File: config.mk
export PLATFORM = ihp-sg13g2
export DESIGN_NAME = id_stage_buffer
export DESIGN_NICKNAME = d
export VERILOG_FILES = /design/src/rtl/id_stage_buffer.sv
export SDC_FILE = /design/constraint.sdc
export NUM_CORES = 1
export LEC_CHECK = 0
export BUFFER_PORTS_ARGS = -buffer_cell sg13g2_buf_2
export CAP_MARGIN = 40
export CORE_MARGIN = 20
export CORE_UTILIZATION = 58
export DETAILED_ROUTE_END_ITERATION = 7
export HOLD_SLACK_MARGIN = 0.05
export PLACE_DENSITY = 0.89
export SKIP_LAST_GASP = 1
export SYNTH_ARGS = -nofsm -noshare
export SYNTH_HDL_FRONTEND = slang
export SYNTH_SLANG_ARGS = --single-unit
File: constraint.sdc
create_clock -name clk -period 2.06 [get_ports clk]
set_clock_uncertainty 0.05 [all_clocks]
set_input_delay 0.206 -clock clk [delete_from_list [all_inputs] [get_ports clk]]
set_output_delay 0.206 -clock clk [all_outputs]
set_load 0.1 [all_outputs]
File: src/rtl/id_stage_buffer.sv
// id_stage_buffer: IF->ID stage built as a valid/ready circular buffer.
// The head entry is decoded combinationally. After a fence is popped, the
// stage blocks for FENCE_DRAIN cycles.
// Optional feature macro: ID_STAGE_RVM_EN adds MUL/DIV legality and the
// out_is_muldiv output.
module id_stage_buffer #(
  parameter int XLEN        = 32,
  parameter int DEPTH       = 2,
  parameter int FENCE_DRAIN = 8
) (
  input  logic            clk,
  input  logic            rst,
  input  logic            in_valid,
  output logic            in_ready,
  input  logic [XLEN-1:0] in_inst,
  input  logic [XLEN-1:0] in_pc,
  input  logic            flush,
  output logic            out_valid,
  input  logic            out_ready,
  output logic [XLEN-1:0] out_inst,
  output logic [XLEN-1:0] out_pc,
  output logic [4:0]      out_rs1,
  output logic [4:0]      out_rs2,
  output logic [4:0]      out_rd,
  output logic [XLEN-1:0] out_csr_inst,
  output logic            out_is_load,
  output logic            out_is_store,
  output logic            out_is_fence,
  output logic            out_ecall,
  output logic            out_illegal,
`ifdef ID_STAGE_RVM_EN
  output logic            out_is_muldiv,
`endif
  output logic            fence_busy
);

  localparam int PW   = $clog2(DEPTH);
  localparam int CNTW = $clog2(DEPTH + 1);
  localparam int DW   = (FENCE_DRAIN > 0) ? $clog2(FENCE_DRAIN + 1) : 1;
  localparam logic [CNTW-1:0] DEPTH_C = CNTW'(DEPTH);

  localparam logic [6:0] OPC_LUI    = 7'b0110111;
  localparam logic [6:0] OPC_AUIPC  = 7'b0010111;
  localparam logic [6:0] OPC_JAL    = 7'b1101111;
  localparam logic [6:0] OPC_JALR   = 7'b1100111;
  localparam logic [6:0] OPC_BRANCH = 7'b1100011;
  localparam logic [6:0] OPC_LOAD   = 7'b0000011;
  localparam logic [6:0] OPC_STORE  = 7'b0100011;
  localparam logic [6:0] OPC_OPIMM  = 7'b0010011;
  localparam logic [6:0] OPC_OP     = 7'b0110011;
  localparam logic [6:0] OPC_MISC   = 7'b0001111;
  localparam logic [6:0] OPC_SYSTEM = 7'b1110011;

  typedef enum logic {RUN, DRAIN} state_t;

  state_t          state_reg, state_next;
  logic [DW-1:0]   drain_cnt_reg, drain_cnt_next;
  logic [CNTW-1:0] count_reg, count_next;
  logic [PW-1:0]   rd_ptr_reg, rd_ptr_next;
  logic [PW-1:0]   wr_ptr_reg, wr_ptr_next;

  logic [XLEN-1:0] inst_mem [DEPTH];
  logic [XLEN-1:0] pc_mem   [DEPTH];

  logic            push, pop;
  logic [XLEN-1:0] head_inst, head_pc;
  logic [31:0]     d;
  logic [6:0]      opcode;
  logic [2:0]      f3;
  logic [6:0]      f7;
  logic            legal, is_system;

  assign in_ready   = (count_reg < DEPTH_C) && (state_reg == RUN);
  assign out_valid  = (count_reg != '0) && (state_reg == RUN);
  assign fence_busy = (state_reg == DRAIN);
  assign push       = in_valid && in_ready;
  assign pop        = out_valid && out_ready;

  assign head_inst = inst_mem[rd_ptr_reg];
  assign head_pc   = pc_mem[rd_ptr_reg];
  assign d         = head_inst[31:0];
  assign opcode    = d[6:0];
  assign f3        = d[14:12];
  assign f7        = d[31:25];
  assign is_system = (opcode == OPC_SYSTEM);

  // Buffer storage: write the tail entry on an accepted push (not during flush).
  always_ff @(posedge clk) begin
    if (push && !flush) begin
      inst_mem[wr_ptr_reg] <= in_inst;
      pc_mem[wr_ptr_reg]   <= in_pc;
    end
  end

  // State register: occupancy, pointers, FSM state and drain counter.
  always_ff @(posedge clk or posedge rst) begin
    if (rst) begin
      state_reg     <= RUN;
      drain_cnt_reg <= '0;
      count_reg     <= '0;
      rd_ptr_reg    <= '0;
      wr_ptr_reg    <= '0;
    end else begin
      state_reg     <= state_next;
      drain_cnt_reg <= drain_cnt_next;
      count_reg     <= count_next;
      rd_ptr_reg    <= rd_ptr_next;
      wr_ptr_reg    <= wr_ptr_next;
    end
  end

  // Next-state logic: flush wins; a popped fence opens the drain window.
  always_comb begin
    state_next     = state_reg;
    drain_cnt_next = drain_cnt_reg;
    count_next     = count_reg;
    rd_ptr_next    = rd_ptr_reg;
    wr_ptr_next    = wr_ptr_reg;
    if (flush) begin
      state_next     = RUN;
      drain_cnt_next = '0;
      count_next     = '0;
      rd_ptr_next    = '0;
      wr_ptr_next    = '0;
    end else begin
      if (push) wr_ptr_next = wr_ptr_reg + PW'(1);
      if (pop)  rd_ptr_next = rd_ptr_reg + PW'(1);
      if (push && !pop)      count_next = count_reg + CNTW'(1);
      else if (pop && !push) count_next = count_reg - CNTW'(1);
      case (state_reg)
        RUN: begin
          if (pop && out_is_fence && (FENCE_DRAIN > 0)) begin
            state_next     = DRAIN;
            drain_cnt_next = DW'(FENCE_DRAIN);
          end
        end
        DRAIN: begin
          drain_cnt_next = drain_cnt_reg - DW'(1);
          if (drain_cnt_reg <= DW'(1)) begin
            state_next     = RUN;
            drain_cnt_next = '0;
          end
        end
        default: state_next = RUN;
      endcase
    end
  end

  // Legality check of the head instruction.
  always_comb begin
    legal = 1'b0;
    case (opcode)
      OPC_LUI, OPC_AUIPC, OPC_JAL: legal = 1'b1;
      OPC_JALR:   legal = (f3 == 3'd0);
      OPC_BRANCH: legal = (f3 != 3'd2) && (f3 != 3'd3);
      OPC_LOAD:   legal = (f3 == 3'd0) || (f3 == 3'd1) || (f3 == 3'd2) ||
                          (f3 == 3'd4) || (f3 == 3'd5);
      OPC_STORE:  legal = (f3 <= 3'd2);
      OPC_OPIMM: begin
        if (f3 == 3'd1)      legal = (f7 == 7'd0);
        else if (f3 == 3'd5) legal = (f7 == 7'd0) || (f7 == 7'b0100000);
        else                 legal = 1'b1;
      end
      OPC_OP: begin
        legal = (f7 == 7'd0) ||
                ((f7 == 7'b0100000) && ((f3 == 3'd0) || (f3 == 3'd5)));
`ifdef ID_STAGE_RVM_EN
        if (f7 == 7'b0000001) legal = 1'b1;
`endif
      end
      OPC_MISC:   legal = (f3 <= 3'd1);
      OPC_SYSTEM: legal = 1'b1;
      default:    legal = 1'b0;
    endcase
  end

  // Head outputs: decoded fields when valid, empty defaults otherwise.
  always_comb begin
    out_inst     = XLEN'(32'h0000_0013);
    out_pc       = '0;
    out_rs1      = '0;
    out_rs2      = '0;
    out_rd       = '0;
    out_csr_inst = '0;
    out_is_load  = 1'b0;
    out_is_store = 1'b0;
    out_is_fence = 1'b0;
    out_ecall    = 1'b0;
    out_illegal  = 1'b0;
`ifdef ID_STAGE_RVM_EN
    out_is_muldiv = 1'b0;
`endif
    if (out_valid) begin
      out_inst     = head_inst;
      out_pc       = head_pc;
      out_rs1      = d[19:15];
      out_rd       = d[11:7];
      out_rs2      = is_system ? 5'd0 : d[24:20];
      out_csr_inst = is_system ? head_inst : '0;
      out_is_load  = (opcode == OPC_LOAD);
      out_is_store = (opcode == OPC_STORE);
      out_is_fence = (opcode == OPC_MISC) ||
                     (is_system && (f7 == 7'b0001001) && (f3 == 3'd0));
      out_ecall    = (d == 32'h0000_0073);
      out_illegal  = !legal;
`ifdef ID_STAGE_RVM_EN
      out_is_muldiv = (opcode == OPC_OP) && (f7 == 7'b0000001);
`endif
    end
  end

endmodule

==> results summary, run 1 <==
The run stopped with a tool error. The flow stopped in 5_1_grt. The tool reported: "[ERROR DPL-0038] Utilization greater than 100%, impossible to legalize". The placed instances occupy a cell area of 18100 µm². Synthesis produced 674 cells.

The post-synthesis sequential element count came out at 137. From bottom edge to top edge, the die measures 189 µm. CTS saw 137 sinks. The quantity of I/O buffers inserted on ports is 185. The pin category terminating the worst setup path after the last repair is a primary output. The floorplan has 38 rows. The per-instance average area after synthesis is 19.0 µm². The H-tree depth came out at 5.

The number of buffers created by CTS came out at 49. The horizontal die dimension came out at 189 µm. The starting density of the core is 0.602.

The number of warnings issued by yosys came out at 1. The mapped cell area is 12800 µm². In this run the clock root is driven by a buf_8. The top-level I/O count came out at 188. The longest clock path from root to sink contains 3 buffers. The post-synthesis cell type count came out at 30. The pin ending the worst setup path after global-route repair is out_illegal. The sequential cell area fraction in the yosys report came out at 0.523. After legalization and detailed placement, the total HPWL measured 25.9 mm. The maximum number of pins on one net before global-route repair is 17. The congestion estimate from routability-driven global placement came to 0.529.
==> through the flow <==
step                       util  setup WS, ps  std cells  TNS, ps  hold WS, ps
after floorplan               -          -148        802     -148          232
after global placement    0.848           234       1000        0          247
after detailed placement  0.848          70.7       1000        0          248
after CTS                 0.983         -21.7       1131    -21.7         55.3
==> synth_stat cells <==
library cell / n / area share
nor2_1: 64 / 0.036
nand2_1: 18 / 0.010
o21ai_1: 18 / 0.013
dfrbpq_1: 137 / 0.52
nand3b_1: 3 / 0.0030
nor3_1: 9 / 0.0064
mux2_1: 149 / 0.21
and3_1: 2 / 0.0020
nand3_1: 13 / 0.0092
a21o_1: 6 / 0.0059
tielo: 1 / 0.00057
buf_8: 1 / 0.0018
nor2b_1: 29 / 0.021
buf_1: 43 / 0.024
xnor2_1: 3 / 0.0034
buf_4: 1 / 0.0011
a21oi_1: 40 / 0.028
a22oi_1: 6 / 0.0051
nand4_1: 9 / 0.0076
nor4_1: 12 / 0.010
or4_1: 1 / 0.0011
inv_1: 10 / 0.0042
and2_1: 66 / 0.047
tiehi: 1 / 0.00057
buf_2: 14 / 0.0099
a221oi_1: 3 / 0.0034
or3_1: 1 / 0.00099
nand2b_1: 9 / 0.0064
or2_1: 4 / 0.0028
xor2_1: 1 / 0.0011
==> cell families after synthesis <==
kind of cell | count (synthesis) | synth area share
AOI/OAI and AO/OA | 73 | 0.0554
xor gates and xnor gates | 4 | 0.00453
buffers and inverters | 69 | 0.0415
DFF | 137 | 0.523
muxes | 149 | 0.211
other | 2 | 0.00113
and+or+nand+nor | 240 | 0.163
==> timing repair <==
item                       CTS
pin swaps                    7
hold endpoints to repair   128
setup endpoints to repair   70
resized for setup           45
hold buffers                64
setup buffers                9
==> run 2: changes to the inputs <==
CORE_UTILIZATION = 40   (was 58)
HOLD_SLACK_MARGIN = not set   (was 0.05)
PLACE_DENSITY = not set   (was 0.89)
PLACE_DENSITY_LB_ADDON = 0.15   (was not set)
==> results summary, run 2 <==
In the layout the commonest cells are mux2_1, dfrbpq_1, tiehi. The average wire per standard cell is 27.4 µm. Across the run, the number of max-cap violations was 0. The top-level I/O count came to 188 (unchanged).

The post-synthesis cell type count is 30 (unchanged). The number of buffers created by CTS came out at 49 (unchanged). The worst hold margin is 63.1 ps. The die span in y is 219 µm (+16%).

Along the worst path, the maximum fanout reaches 7. The number of clock sinks is 137 (unchanged). dfrbpq_1 takes more of the synthesized area than any other cell. The setup-violating endpoint count in the final report is 0.

The H-tree depth is 5 (unchanged). The quantity of I/O buffers inserted on ports is 185 (unchanged). The number of detailed-routing iterations run before antenna repair is 4. Setup repair after global routing could not meet its margin everywhere. The critical path is of the reg2out type. The gate count after technology mapping came out at 674 (unchanged).

The post-synthesis sequential element count came out at 137 (unchanged). The kind of launch point of the worst setup path is a flip-flop. The horizontal die dimension came out at 219 µm (+16%).

For this run, the post-layout net count is 1208. The run finished, with violations left. The final max-slew violation count came out at 0. The DRC violation total after the first TritonRoute iteration came out at 242. The post-layout minimum cycle time came out at 1990 ps. The worst relative slew slack came out at 0.848. The design draws 10.6 mW. The number of hold violations in the final report is 0. The cell area after placement was 18000 µm² (-0.10%). The row count came out at 46 (+21%). The worst setup path is captured at an output pin.

The share of cells above drive strength 1 is 0.274. The core footprint is 31000 µm². In this run the worst hold path is classified as in2reg. After synthesis, the cell types taking the most area are dfrbpq_1, mux2_1, and2_1. The final reports fail on fanout limit. The mapped cell area was 12800 µm² (unchanged). The overall routing resource usage came out at 0.0849. The latest clock arrival within the worst-skew pair is 370 ps. The number of warnings issued by yosys is 1 (unchanged).

The achievable frequency came out at 502 MHz. The global-route congestion overflow total is 0. The clock tree buffer depth came to 3 (unchanged). Across the placement rows, the number of tap cells is 0. The share of the clock period used by the worst path after layout is 0.966.

The sequential cell area fraction in the yosys report is 0.523 (unchanged). The overall via count from detail_route came out at 5951. The routability-driven placement congestion ratio came out at 0.532 (+0.61%). The area of the die came out at 48000 µm².

The largest vdd supply drop came out at 0.0100 V. The required time of the critical path is 1800 ps. The largest stage delay on the critical path came out at 250 ps.

The clock transition at the registers of the reported paths is 30 ps. The top cell type's share of synthesized area is 0.523 (unchanged). The root buffer cell chosen for the clock tree is buf_8. The pin slew with the least headroom to its limit is 381 ps. The final wirelength came out at 31.4 mm. The filler cells instantiated in the layout total 1399. The starting density of the core is 0.413 (-0.189). The per-instance average area after synthesis came out at 19.0 µm² (unchanged). Dividing total power by cell area gives a power density of 500 nW/µm². The first global-routing pass estimated 46.0 mm of wire.

The final HPWL from detailed placement came out at 24.1 mm (-6.9%). The number of antenna-violating nets in the routed design is 0. The signal on the critical path passes through buf_8, buf_4, buf_8, nor3_1, a21o_2, a221oi_1, nor4_2, nor4_2, buf_16. On the critical path, the stage with the largest delay is an instance of nor4_2. The layout overhead on the synthesized area is 65.4%. After synthesis, the most frequently instantiated cells are mux2_1, dfrbpq_1, and2_1. Among all flip-flop cells after synthesis, the most frequent one is dfrbpq_1.

The count of antenna diodes in the layout is 0. In this run the static leakage power is 862 nW. The via-per-instance ratio is 5.19. The TritonCTS clock tree is built. The most frequent cell after synthesis is mux2_1. The number of antenna violations at the first check in global routing came out at 0. The via count of the first global-routing pass came out at 6297. The maximum number of pins on one net before global-route repair came out at 17.

The arrival time at the worst endpoint is 1730 ps. In the routed design, unresolved DRC markers number 0. The library cell used most frequently in the layout, excluding fill and tap cells, is mux2_1.

The max-fanout violation count came to 1. The summed area of non-filler cells in the final layout is 21200 µm².
-- run 2: cell counts after synthesis --
No cell type changed its count.
-- run 2: power by group --
group	internal (mW)	total, mW	switching [mW]
Clock	2.31	3.28	0.970
Combinational	1.20	2.47	1.27
Sequential	4.53	4.86	0.331
-- run 2: critical path: cells and delay by family (launching register included) --
| kind | cells | cell delay (ps) |
|---|---|---|
| flops | 1 | 210 |
| buf+inv | 4 | 430 |
| simple gates | 3 | 370 |
| compound gates | 2 | 370 |
-- run 2: layout make-up --
class,instances,area [µm²],area share
flip-flops and latches,137,6720,0.317
clock inverters,9,49.0,0.00231
tie cells,130,943,0.0445
inverters,10,56.2,0.00265
clock buffers,49,1500,0.0709
repair buffers,345,6200,0.292
multi-input cells,466,5740,0.271
-- run 2: logic make-up after synthesis --
logic type | count (synthesis) | share of synthesized area
AO/OA/AOI/OAI | 73 | 0.0554
XOR/XNOR | 4 | 0.00453
buffers and inverters | 69 | 0.0415
flip-flops | 137 | 0.523
multiplexers | 149 | 0.211
other | 2 | 0.00113
AND/OR/NAND/NOR | 240 | 0.163
-- run 2: metrics by stage --
stage / setup WS (ps) / cells / utilization / TNS (ps)
6_report: 69.9 / 1146 / 0.683 / 0
5_1_grt: -57.8 / 1146 / 0.683 / -94.4
4_1_cts: -18.4 / 1124 / 0.673 / -46.6
3_5_place_dp: 126 / 998 / 0.581 / 0
3_3_place_gp: 156 / 998 / 0.581 / 0
2_1_floorplan: -148 / 802 / - / -148
-- run 2: repair_timing --
| item | in CTS | in global routing |
|---|---|---|
| cloned | 0 | 0 |
| setup endpoints to repair | 70 | 61 |
| resized for setup | 53 | 33 |
| setup buffers | 4 | 21 |
| hold endpoints to repair | 128 | 1 |
| hold buffers | 64 | 1 |
| pin swaps | 6 | 11 |
-- run 2: routing by layer --
| layer | track usage | vias up | wire length (µm) |
|---|---|---|---|
| Metal1 | - | 3228 | - |
| Metal2 | 0.220 | 2652 | 17900 |
| Metal3 | 0.130 | 71 | 13100 |
| Metal4 | 0 | 0 | 499 |
| Metal5 | 0 | - | 0 |
-- run 2: final timing paths --
kind,end,start,slack [ps],cells past startpoint
setup / recovery,out_illegal,rd_ptr_reg$_DFFE_PP0P_,70,9
hold / removal,fence_busy$_DFF_PP0_,flush,60,4
setup reg to reg,fence_busy$_DFF_PP0_,rd_ptr_reg$_DFFE_PP0P_,170,17
hold reg to reg,pc_mem[1][19]$_DFFE_PP_,pc_mem[1][19]$_DFFE_PP_,260,1
max in group asynchronous,drain_cnt_reg[1]$_DFFE_PP0P_,rst,1280,4
min in group asynchronous,count_reg[0]$_DFFE_PP0P_,rst,400,3
Note: power is estimated with default switching activity, not from simulation.
